$ cat config.mk
export PLATFORM = ihp-sg13g2
export DESIGN_NAME = mem_arbiter
export DESIGN_NICKNAME = d
export VERILOG_FILES = /design/src/rtl/smallcpu_pkg.sv /design/src/rtl/rr_pick2.sv /design/src/rtl/mem_arbiter.sv
export SDC_FILE = /design/constraint.sdc
export NUM_CORES = 1
export LEC_CHECK = 0
export ABC_AREA = 1
export BUFFER_PORTS_ARGS = -buffer_cell sg13g2_buf_1
export CORE_UTILIZATION = 25
export CTS_BUF_LIST = sg13g2_buf_8
export DETAILED_ROUTE_END_ITERATION = 6
export GPL_ROUTABILITY_DRIVEN = 0
export MAX_ROUTING_LAYER = Metal4
export SYNTH_ARGS = -nofsm -noshare
export SYNTH_HDL_FRONTEND = slang
export SYNTH_SLANG_ARGS = --single-unit
$ cat constraint.sdc
create_clock -name clk -period 0.97 [get_ports clk]
set_input_delay 0.0485 -clock clk [delete_from_list [all_inputs] [get_ports clk]]
set_output_delay 0.0485 -clock clk [all_outputs]
set_load 0.03 [all_outputs]
$ cat src/rtl/smallcpu_pkg.sv
// Shared types and constants for the small CPU memory subsystem.
// Holds the arbiter FSM encoding, requester IDs and default datapath width.
package smallcpu_pkg;

  localparam int unsigned N_DEFAULT = 16;

  // Requester IDs double as the bit index into the packed {d_req, f_req} vector.
  localparam logic REQ_FETCH = 1'b0;
  localparam logic REQ_DATA  = 1'b1;

  typedef enum logic [1:0] {
    StIdle,
    StAccess,
    StResp
  } arb_state_e;

endpackage

$ cat src/rtl/rr_pick2.sv
// Two-way round-robin winner selection.
// A lone requester always wins; on contention the one not granted last time wins.
module rr_pick2
  import smallcpu_pkg::*;
(
  input  logic [1:0] req,
  input  logic       last_grant,
  output logic       valid,
  output logic       winner
);

  always_comb begin
    valid  = |req;
    winner = REQ_FETCH;
    if (req[REQ_FETCH] && req[REQ_DATA]) begin
      winner = ~last_grant;
    end else if (req[REQ_DATA]) begin
      winner = REQ_DATA;
    end
  end

endmodule

$ cat src/rtl/mem_arbiter.sv
// Fetch/data arbiter in front of a single-port memory with registered read data.
// One access per two cycles: arbitrate in IDLE/RESP, issue in ACCESS, return in RESP.
module mem_arbiter
  import smallcpu_pkg::*;
#(
  parameter int unsigned N = N_DEFAULT
) (
  input  logic         clk,
  input  logic         rst,
  input  logic         f_req,
  input  logic [N-1:0] f_addr,
  output logic         f_gnt,
  output logic         f_rvalid,
  input  logic         d_req,
  input  logic [N-1:0] d_addr,
  input  logic [N-1:0] d_wdata,
  input  logic         d_we,
  output logic         d_gnt,
  output logic         d_rvalid,
  output logic [N-1:0] rdata,
  output logic [N-1:0] mem_addr,
  output logic [N-1:0] mem_din,
  output logic         mem_we,
  input  logic [N-1:0] mem_dout
);

  arb_state_e   state_q, state_d;
  logic         last_grant_q;
  logic         win_q;
  logic [N-1:0] addr_q;
  logic [N-1:0] wdata_q;
  logic         we_q;

  logic         pick_valid;
  logic         pick_winner;
  logic         latch;

  rr_pick2 u_pick (
    .req        ({d_req, f_req}),
    .last_grant (last_grant_q),
    .valid      (pick_valid),
    .winner     (pick_winner)
  );

  // RESP overlaps the next arbitration, so both IDLE and RESP may latch.
  assign latch = (state_q != StAccess) && pick_valid;

  always_ff @(posedge clk or posedge rst) begin
    if (rst) begin
      state_q <= StIdle;
    end else begin
      state_q <= state_d;
    end
  end

  always_comb begin
    state_d = state_q;
    unique case (state_q)
      StIdle, StResp: state_d = pick_valid ? StAccess : StIdle;
      StAccess:       state_d = StResp;
      default:        state_d = StIdle;
    endcase
  end

  // Last grant resets to data so fetch wins the first contention.
  always_ff @(posedge clk or posedge rst) begin
    if (rst) begin
      last_grant_q <= REQ_DATA;
      win_q        <= REQ_FETCH;
      addr_q       <= '0;
      wdata_q      <= '0;
      we_q         <= 1'b0;
    end else if (latch) begin
      last_grant_q <= pick_winner;
      win_q        <= pick_winner;
      addr_q       <= (pick_winner == REQ_DATA) ? d_addr : f_addr;
      wdata_q      <= d_wdata;
      we_q         <= (pick_winner == REQ_DATA) && d_we;
    end
  end

  // Strobes decode from the registered state, so reset clears them asynchronously.
  always_comb begin
    f_gnt    = 1'b0;
    d_gnt    = 1'b0;
    f_rvalid = 1'b0;
    d_rvalid = 1'b0;
    mem_we   = 1'b0;
    unique case (state_q)
      StAccess: begin
        f_gnt  = (win_q == REQ_FETCH);
        d_gnt  = (win_q == REQ_DATA);
        mem_we = we_q;
      end
      StResp: begin
        f_rvalid = (win_q == REQ_FETCH);
        d_rvalid = (win_q == REQ_DATA);
      end
      default: ;
    endcase
  end

  assign mem_addr = addr_q;
  assign mem_din  = wdata_q;
  assign rdata    = mem_dout;

endmodule

# After elaboration in Yosys (flattened, before gate mapping)
# Index checks and enable logic that the tools add are counted.
[totals] input_bits=69 output_inout_bits=53 reg_bits=37
[op_classes] bitwise_logic=2 muxes=10 reduce_logical=6 eq_ne=3
[op_table] cell="2-to-1 mux 16 bit" n=1
[op_table] cell="2-to-1 mux 1 bit" n=8
[op_table] cell="one-hot mux 2 bit (2 select lines)" n=1
[op_table] cell="OR reduction 2 bit" n=2
[op_table] cell="logical AND 1 bit" n=3
[op_table] cell="equality test 2 x 1 -> 1 bit (second input constant)" n=1
[op_table] cell="equality test 2 bit (second input constant)" n=1
[op_table] cell="logical NOT 2 bit" n=1
[op_table] cell="inequality test 2 x 1 -> 1 bit (second input constant)" n=1
[op_table] cell="inverter 1 bit" n=2

# Longest topological paths before layout
# Gate-level depths: netlist of run 1.
[depth] depth_word=3 mapped_depth=8 mapped_depth_nobuf=6

# Cells and area by module
# Synthesis of run 1 repeated with hierarchy kept, for this count alone.
[unflattened] hier_cells=238 area_unflattened_um2=3427.4
[by_module_without_submodules] module="mem_arbiter" cells_each=235 area_each_um2=3392.9 instances=1 seq_area_each_um2=1812.6
[by_module_without_submodules] module="rr_pick2" cells_each=3 area_each_um2=34.5 instances=1 seq_area_each_um2=0.0

# Worst setup path after synthesis of run 1
# OpenSTA, ideal clock, no wires.
[synth_timing] path_kind="reg2reg" start="register state_q[0]" end="register addr_q[3], in the netlist mem_addr[3]" n_path_buf=2 t_arrival_ns=0.619 path_slack_ns=0.226 setup_ns=0.125 path_stages_with_launch=9 required_ns=0.845 period_less_slack_ns=0.744 cell_sequence="dfrbpq_1 > inv_4 > nor2_2 > nor2_2 > buf_8 > inv_8 > buf_16 > nand2_2 > nand3_1"
[synth_between] elab_chain_cells=2
[synth_lines] element="start, declared" line="mem_arbiter.sv:27" source="arb_state_e state_q, state_d;"
[synth_lines] element="start signal, assigned" line="mem_arbiter.sv:50" source="state_q <= StIdle;"
[synth_lines] element="start signal, assigned" line="mem_arbiter.sv:52" source="state_q <= state_d;"
[synth_lines] element="inequality test 2 x 1 -> 1 bit" line="mem_arbiter.sv:46" source="assign latch = (state_q != StAccess) && pick_valid;"
[synth_lines] element="logical AND 1 bit" line="mem_arbiter.sv:46"
[synth_lines] element="end signal, assigned" line="mem_arbiter.sv:76" source="addr_q <= (pick_winner == REQ_DATA) ? d_addr : f_addr;"
[synth_lines] element="end, declared" line="mem_arbiter.sv:30" source="logic [N-1:0] addr_q;"
# Every way passes these cells.
# A chain may end at the register's enable or synchronous reset.

# Final worst setup path of run 1
[layout_timing] start="register state_q[0]" end="register wdata_q[14], in the netlist mem_din[14]"
[layout_between] elab_chain_cells=2
[layout_lines] element="inequality test 2 x 1 -> 1 bit" line="mem_arbiter.sv:46"
[layout_lines] element="logical AND 1 bit" line="mem_arbiter.sv:46"
[layout_lines] element="end signal, assigned" line="mem_arbiter.sv:77" source="wdata_q <= d_wdata;"
[layout_lines] element="end, declared" line="mem_arbiter.sv:31" source="logic [N-1:0] wdata_q;"
# Every way passes these cells.

==> impl_metrics.tcl, run 1 <==
set metrics [dict create \
    rows 30 \
    clock.fmax_mhz 1110 \
    synth_area_leaders "dfrbpq_1 (54%), nand3_1 (13%), nand2_1 (5.6%)" \
    ir_drop_mv 14.2 \
    num_antenna_cells 0 \
    gr-total-overflow 0 \
    tap_cells 0 \
    synth.most_common_cell "nand3_1" \
    yosys-top-cells-count "nand3_1 (48), dfrbpq_1 (37), nand2_1 (26)" \
    cts-root-buf "buf_8" \
    drtIter0Drc 59 \
    portBuffers 89 \
    die_h_um 151 \
    wl_metal2_mm 3.86 \
    ys.flop_type "dfrbpq_1" \
    synth_nets 272 \
    grt_pass1_vias 1792 \
    metal3_length_mm 3.79 \
    setup_ws_ns 0.0687 \
    design.core.area_um2 13100 \
    arrival_ns 0.94 \
    drc 0 \
    drv_slew 0 \
    comb_power_share 0.214 \
    p_sw_frac 0.254 \
    cts_setup_buffers 0 \
    dp_slack_ns 0.0485 \
    synth.top_cell.area_share 0.539 \
    cts_max_level 3 \
    cts-buffers-inserted 9 \
    dr_wl_metal4_um 2 \
    critical_path_required_ns 1.01 \
    p_int_uw 3480 \
    drv_cap 0 \
    hold_class "input pin to flip-flop" \
    clkPwrFrac 0.237 \
    drive_gt1_frac 0.137 \
    p_seq_frac 0.549 \
    leakagePower_uw 0.574 \
    cts_sinks 37 \
    worst_pin_slew_ns 0.250 \
    cp_max_fo 8 \
    ant_nets 0 \
    initial_core_util 0.257 \
    vias 1559 \
    grt_pass1_wl_mm 11.4 \
    skew_ns 0.00204 \
    finalHoldViolCount 0 \
    cellPowerDensity_nw_per_um2 1120 \
    dieArea_um2 22800 \
    wl_mm 7.65 \
    holdBufCountCts 0 \
    avgSynthCellArea_um2 16.6 \
    ys_warn_count 1 \
    nFillCells 896 \
    syn_inst 203 \
    post_drt_wl_per_cell_um 25.0 \
    worstSetupPathType "flip-flop to flip-flop" \
    multi_input_area_um2 1020 \
    io_pins 122 \
    insertion_delay_ns 0.17 \
    hpwl_mm 6.29 \
    finalNetCount 374 \
    finalSetupTns_ns 0 \
    post-route-period-util 0.929 \
    cts_tree "done" \
    firstDrtPassIters 4 \
    area_growth_pct 23.8 \
    die_w_um 151 \
    max_slew_margin 0.900 \
    antenna_found_initial 0 \
    start_kind "flip-flop" \
    drv_fanout 0 \
    syn_area_um2 3360 \
    clockBufferDepth 2 \
    status "finished, final reports clean" \
    seq_area_frac_synth 0.539 \
    p_sw_uw 1180 \
    cp-end-kind "flip-flop" \
    clk_pin_slew_worst_paths_ns 0.03 \
    viasPerCell 5.09 \
    yosysTopAreaCell "dfrbpq_1" \
    regArea_um2 1810 \
    track_usage 0.0653 \
    rsz0062_at_grt "no" \
    grt_max_degree 9 \
    finalSetupViolCount 0 \
    netlist-cell-type-count 18 \
    ys_ff_latch 37 \
    min_period_ns 0.901 \
]
-- final cells by class --
cell class                      count  share of cell area
Clock buffer                        9              0.0510
Clock inverter                      3             0.00392
Inverter                           25              0.0384
Multi-Input combinational cell    114               0.245
Sequential cell                    37               0.436
Timing Repair Buffer              118               0.225
-- placed cells by master (no fill, tap or decap) --
cell type | Yosys | layout
a21oi_2 | 1 | 1
buf_1 | 16 | 106
buf_2 | 2 | 6
buf_4 | 1 | 3
buf_8 | 6 | 12
dfrbpq_1 | 37 | 36
dfrbpq_2 | 0 | 1
inv_1 | 23 | 25
inv_4 | 1 | 2
inv_8 | 1 | 1
nand2_1 | 26 | 26
nand2_2 | 11 | 11
nand3_1 | 48 | 48
nor2_1 | 3 | 1
nor2_2 | 3 | 5
nor2b_1 | 1 | 1
nor3_1 | 2 | 2
o21ai_1 | 19 | 19
-- routing by layer --
layer | share of wire | vias to the layer above | GRT usage
Metal1 | - | 881 | -
Metal2 | 0.50 | 676 | 0.104
Metal3 | 0.50 | 2 | 0.0856
Metal4 | 0.00026 | 0 | 0
Metal5 | 0 | - | -
-- worst max-delay path, stage by stage, from the launching register on --
cell and delay [ns]:
dfrbpq_2 0.20, inv_4 0.03, nor2_2 0.05, nor2_2 0.10
buf_8 0.10, buf_1 0.15, nand2_1 0.09, o21ai_1 0.05
-- metrics by stage --
stage                     instance area, µm²  utilization  hold WS [ns]  total power (µW)  instances
after floorplan                         3360            -         0.148              3330        203
after global placement                  3910        0.300        0.0971              3560        295
after detailed placement                3910        0.300        0.0971              3580        295
after CTS                               4150        0.318        0.0249              4710        307
after global routing                    4160        0.318        0.0275              4890        306
final                                   4160        0.318        0.0377              4660        306
-- power groups by stage --
stage / combinational, µW / clock, µW / sequential, µW
global route: 1100 / 1200 / 2590
global placement: 994 / 0 / 2570
floorplan: 506 / 0 / 2820
detailed placement: 1010 / 0 / 2570
CTS: 1010 / 1140 / 2560
finish: 997 / 1110 / 2560
-- sequential cells by signal (all words and copies together) (netlist names) --
name and flops:
last_grant_q 1, we_q 1, win_q 1, mem_din 16, mem_addr 16, state_q 2
-- final timing paths --
path	from	to	slack, ns	cells past startpoint
setup / recovery	state_q[0]$_DFF_PP0_	mem_din[14]$_DFFE_PP0P_	0.07	7
hold / removal	d_wdata[13]	mem_din[13]$_DFFE_PP0P_	0.04	3
setup reg to reg	state_q[0]$_DFF_PP0_	mem_din[14]$_DFFE_PP0P_	0.07	7
hold reg to reg	state_q[0]$_DFF_PP0_	state_q[0]$_DFF_PP0_	0.28	1
max in group asynchronous	rst	mem_din[11]$_DFFE_PP0P_	0.44	4
min in group asynchronous	rst	mem_din[15]$_DFFE_PP0P_	0.18	2
-- timing repair --
item | 4_1_cts | 5_1_grt
pin swaps | 0 | 1
endpoints found under the setup margin | 2 | 6
resized for setup | 4 | 5
-- logic make-up after synthesis --
logic type / share of synthesized area
AND/OR/NAND/NOR: 0.246
flip-flops: 0.539
buffers and inverters: 0.159
AO/OA/AOI/OAI: 0.0556
(Power assumes the default switching activity.)
==> inputs of run 2 (changes only) <==
--- a/config.mk
+++ b/config.mk
@@ -6,10 +6,10 @@
 export NUM_CORES = 1
 export LEC_CHECK = 0
 export ABC_AREA = 1
-export BUFFER_PORTS_ARGS = -buffer_cell sg13g2_buf_1
 export CORE_UTILIZATION = 25
 export CTS_BUF_LIST = sg13g2_buf_8
 export DETAILED_ROUTE_END_ITERATION = 6
+export DONT_BUFFER_PORTS = 1
 export GPL_ROUTABILITY_DRIVEN = 0
 export MAX_ROUTING_LAYER = Metal4
 export SYNTH_ARGS = -nofsm -noshare
==> run 2 against run 1 <==
Combinational power is 42% lower. Clock skew is 0.00082 ns lower. Power is 2.7% lower. Final cell count is 21% lower. Largest cell class unchanged.
==> impl_metrics.tcl, run 2 (synthesis gave the netlist of run 1 again) <==
set metrics [dict create \
    status "finished, final reports clean" \
    arrival_ns 0.91 \
    clk_pin_slew_worst_paths_ns 0.03 \
    critPathBufInv 3 \
    skew_ns 0.00122 \
    start_kind "flip-flop" \
    gr-total-overflow 0 \
    antenna_found_initial 0 \
    worstHoldStart "f_addr[6]" \
    vias 1417 \
    cellPowerDensity_nw_per_um2 1170 \
    drc 0 \
    cts_sinks 37 \
    portBuffers 0 \
    drv_fanout 0 \
    reg2reg_to "mem_din[0]$_DFFE_PP0P_" \
    track_usage 0.0634 \
    design.core.area_um2 13100 \
    drv_cap 0 \
    grt_max_degree 9 \
    r2r_start "state_q[0]$_DFF_PP0_" \
    insertion_delay_ns 0.17 \
    ant_nets 0 \
    cpPeakStageDelay_ns 0.21 \
    max_slew_margin 0.919 \
    dieArea_um2 22800 \
    path_cells "inv_4, nor2_2, nor2_2, buf_2, buf_2, nand2_1, o21ai_1" \
    cts_max_level 3 \
    hold_end "mem_addr[6]$_DFFE_PP0P_" \
    firstDrtPassIters 4 \
    rows 30 \
    finalSetupViolCount 0 \
    hold_class "input pin to flip-flop" \
    nFillCells 869 \
    min_period_ns 0.885 \
    drtIter0Drc 62 \
    hpwl_mm 6.10 \
    tap_cells 0 \
    clock.fmax_mhz 1130 \
    post-route-period-util 0.913 \
    slowest_stage "dfrbpq_1" \
    cp-end-kind "flip-flop" \
    cp_top_family "buffers and inverters" \
    critical_path_required_ns 1.00 \
    worstSetupPathType "flip-flop to flip-flop" \
    reg2reg_slack_ns 0.08 \
    final_cell_mix "nand3_1 (48), dfrbpq_1 (37), nand2_1 (26), inv_1 (25), dlygate4sd3_1 (25)" \
    grt_pass1_vias 1487 \
    die_w_um 151 \
    dp_slack_ns 0.0433 \
    leakagePower_uw 0.599 \
    drive_gt1_frac 0.195 \
    clockBufferDepth 2 \
    cts-buffers-inserted 9 \
    die_h_um 151 \
    area_growth_pct 15.7 \
    post_drt_wl_per_cell_um 32.2 \
    wl_mm 7.75 \
    cp_max_fo 6 \
    setup_ws_ns 0.0846 \
    num_antenna_cells 0 \
    cts-root-buf "buf_8" \
    cts_tree "done" \
    whs_path_depth 2 \
    finalNetCount 309 \
    worst_pin_slew_ns 0.202 \
    grt_pass1_wl_mm 11.0 \
    finalHoldViolCount 0 \
    ir_drop_mv 7.20 \
    power_uw 4540 \
    final_common_cell "nand3_1" \
    drv_slew 0 \
    viasPerCell 5.88 \
    finalSetupTns_ns 0 \
    io_pins 122 \
    reg2reg_depth 7 \
    initial_core_util 0.257 \
]
## run 2: changes by cell type in the layout (fill, tap and decap cells not counted), moves of 2 or more
cell,delta
buf_8,-2
buf_1,-98
buf_2,+10
dlygate4sd3_1,+25
nor2_2,-2
nor2_1,+2
## run 2: cell type report
| cell class | instances | area (µm²) | area share |
|---|---|---|---|
| flip-flops and latches | 37 | 1810 | 0.466 |
| multi-input cells | 114 | 1010 | 0.260 |
| repair buffers | 53 | 679 | 0.175 |
| clock buffers | 9 | 212 | 0.0546 |
| inverters | 25 | 156 | 0.0401 |
| clock inverters | 3 | 16.3 | 0.00420 |
## run 2: how the worst max path moves through the flow
stage | startpoint | endpoint | slack, ns | cells past startpoint
2_1_floorplan | rst | last_grant_q$_DFFE_PP1P_ | 0.07 | 1
3_3_place_gp | state_q[0]$_DFF_PP0_ | mem_din[12]$_DFFE_PP0P_ | 0.09 | 7
3_5_place_dp | state_q[0]$_DFF_PP0_ | mem_addr[4]$_DFFE_PP0P_ | 0.04 | 6
4_1_cts | state_q[0]$_DFF_PP0_ | d_gnt | 0.001 | 5
5_1_grt | state_q[0]$_DFF_PP0_ | mem_din[0]$_DFFE_PP0P_ | -0.003 | 7
6_report | state_q[0]$_DFF_PP0_ | mem_din[0]$_DFFE_PP0P_ | 0.08 | 7
## run 2: metal layers
metal	share of wire	up-vias	wire (µm)	GRT usage
Metal1	-	747	-	-
Metal2	0.51	651	3980	0.105
Metal3	0.48	19	3710	0.0804
Metal4	0.0085	0	66	0
Metal5	0	-	0	-
## run 2: timing repair
action / in CTS / in global routing
setup buffers: 0 / 0
cloned: 0 / 0
resized for setup: 1 / 7
endpoints found under the hold margin: 19 / 5
setup endpoints to repair: 1 / 23
hold buffers: 19 / 6
## run 2: through the flow
stage                     instance area, µm²  hold WS [ns]  instances  utilization
final                                   3890       0.00576        241        0.298
after global routing                    3890       0.00133        241        0.298
after CTS                               3770      0.000214        235        0.289
after detailed placement                3230        0.0971        204        0.248
after global placement                  3230        0.0971        204        0.248
after floorplan                         3360         0.148        203            -
## run 2: report_power, final
part	switching (µW)	internal, µW	total, µW
clock network	404	689	1090
registers	410	2460	2870
logic	323	255	578
==> inputs of run 3 (changes only) <==
--- a/config.mk
+++ b/config.mk
@@ -6,6 +6,7 @@
 export NUM_CORES = 1
 export LEC_CHECK = 0
 export ABC_AREA = 1
+export CORE_MARGIN = 18
 export CORE_UTILIZATION = 25
 export CTS_BUF_LIST = sg13g2_buf_8
 export DETAILED_ROUTE_END_ITERATION = 6
==> run 3 against run 2 <==
Global-route usage increased by 0.27 points. Design area rose by 1.0%. Die area up 1.3%. Final cell count grew 1.2%. Count of clock-buffer cells in the layout is the same. Power increased by 0.49%. Critical path depth is the same. Clock power is essentially flat. Flip-flop and latch count stayed put. Worst setup slack improved by 0.0029 ns. Core utilization rose by 0.18 points. Maximum frequency rose by 0.32%.
==> impl_metrics.tcl, run 3 (synthesis gave the netlist of run 1 again) <==
set metrics [dict create \
    status "finished, final reports clean" \
    initial_core_util 0.256 \
    critical_path_required_ns 1.02 \
    finalSetupTns_ns 0 \
    die_h_um 152 \
    dp_slack_ns 0.0484 \
    finalHoldViolCount 0 \
    placed_area_um2 3240 \
    drv_slew 0 \
    rows 30 \
    wl_mm 7.88 \
    io_pins 122 \
    ir_drop_mv 7.69 \
    insertion_delay_ns 0.17 \
    drv_fanout 0 \
    cts_max_level 3 \
    max_slew_margin 0.901 \
    finalNetCount 312 \
    min_period_ns 0.883 \
    fin_area_um2 3930 \
    portBuffers 0 \
    viasPerCell 5.84 \
    path_cells "inv_4, nor2_2, nor2_2, buf_8, buf_2, nand3_1, nand3_1" \
    setup_ws_ns 0.0875 \
    hpwl_mm 6.20 \
    track_usage 0.0661 \
    die_w_um 152 \
    dpl.cell_count 205 \
    drive_gt1_frac 0.172 \
    drv_cap 0 \
    whs_path_depth 2 \
    worst_pin_slew_ns 0.248 \
    cellPowerDensity_nw_per_um2 1160 \
    grt_max_degree 9 \
    drtIter0Drc 66 \
    worstSetupPathType "flip-flop to flip-flop" \
    cts-buffers-inserted 9 \
    dieArea_um2 23100 \
    clk_pin_slew_worst_paths_ns 0.03 \
    ant_nets 0 \
    nFillCells 881 \
    reg2reg_depth 7 \
    design.core.area_um2 13100 \
    cts_setup_buffers 0 \
    critical_path_depth 7 \
    skew_ns 0.00296 \
    stdcell_count 244 \
    cts_sinks 37 \
    arrival_ns 0.93 \
    cp_top_family "simple AND/OR/NAND/NOR gates" \
    tap_cells 0 \
    clockBufferDepth 2 \
    start_kind "flip-flop" \
    cp_max_fo 8 \
    drc 0 \
    grt_pass1_wl_mm 11.6 \
    final_cell_mix "nand3_1 (48), dfrbpq_1 (36), dlygate4sd3_1 (27), nand2_1 (26), inv_1 (25)" \
    vias 1426 \
    cp-end-kind "flip-flop" \
    firstDrtPassIters 4 \
    antenna_found_initial 0 \
    post-route-period-util 0.910 \
    cpPeakStageDelay_ns 0.20 \
    cts-root-buf "buf_8" \
    num_antenna_cells 0 \
    area_growth_pct 16.9 \
    post_drt_wl_per_cell_um 32.3 \
    hold_class "input pin to flip-flop" \
    critPathBufInv 3 \
    gr-total-overflow 0 \
    leakagePower_uw 0.598 \
    cts_tree "done" \
    final_common_cell "nand3_1" \
    grt_pass1_vias 1582 \
    finalSetupViolCount 0 \
    rsz0062_at_grt "yes" \
    slowest_stage "dfrbpq_2" \
    clock.fmax_mhz 1130 \
]
==> run 3: cell types whose count changed in the layout (fill, tap and decap cells not counted) <==
cell	previous run	this run
buf_4	3	2
buf_2	16	10
dfrbpq_1	37	36
dfrbpq_2	0	1
buf_8	10	11
buf_1	8	15
dlygate4sd3_1	25	27
==> run 3: cell type report <==
type / instances / area [µm²] / share of cell area
Clock inverter: 3 / 16.3 / 0.00416
Inverter: 25 / 156 / 0.0397
Multi-Input combinational cell: 114 / 1010 / 0.258
Clock buffer: 9 / 212 / 0.0540
Timing Repair Buffer: 56 / 717 / 0.182
Sequential cell: 37 / 1810 / 0.462
==> run 3: stage by stage <==
stage / hold slack [ns] / util / power, µW
after floorplan: 0.148 / - / 3330
after global placement: 0.0971 / 0.247 / 3380
after detailed placement: 0.0971 / 0.247 / 3400
after CTS: 0.0000983 / 0.297 / 4590
after global routing: 0.000510 / 0.299 / 4770
final: 0.00469 / 0.299 / 4560
==> run 3: power breakdown <==
group / switching [µW] / total [µW] / internal, µW
registers: 411 / 2870 / 2460
logic: 324 / 587 / 263
clock network: 416 / 1110 / 689
==> run 3: timing repair <==
| item | 4_1_cts | 5_1_grt |
|---|---|---|
| hold buffers | 26 | 1 |
| gates cloned | 0 | 0 |
| pin swaps | 0 | 0 |
| setup endpoints to repair | 3 | 26 |
| hold endpoints to repair | 26 | 1 |
| gates resized for setup | 1 | 5 |
==> run 3: worst paths after layout <==
path                                 startpoint                  endpoint  slack (ns)
min                                   f_addr[2]   mem_addr[2]$_DFFE_PP0P_       0.005
min reg2reg                state_q[1]$_DFF_PP0_      state_q[1]$_DFF_PP0_        0.28
min in group asynchronous                   rst    mem_din[2]$_DFFE_PP0P_        0.27
max reg2reg                state_q[0]$_DFF_PP0_   mem_addr[7]$_DFFE_PP0P_        0.09
max in group asynchronous                   rst  mem_addr[13]$_DFFE_PP0P_        0.51
max                        state_q[0]$_DFF_PP0_   mem_addr[7]$_DFFE_PP0P_        0.09
==> run 3: metal layers <==
metal | GRT usage | wire length, µm | vias up | part of all wire
Metal2 | 0.114 | 4120 | 656 | 0.52
Metal1 | - | - | 753 | -
Metal3 | 0.0799 | 3720 | 17 | 0.47
Metal5 | - | 0 | - | 0
Metal4 | 0.000394 | 40 | 0 | 0.0051
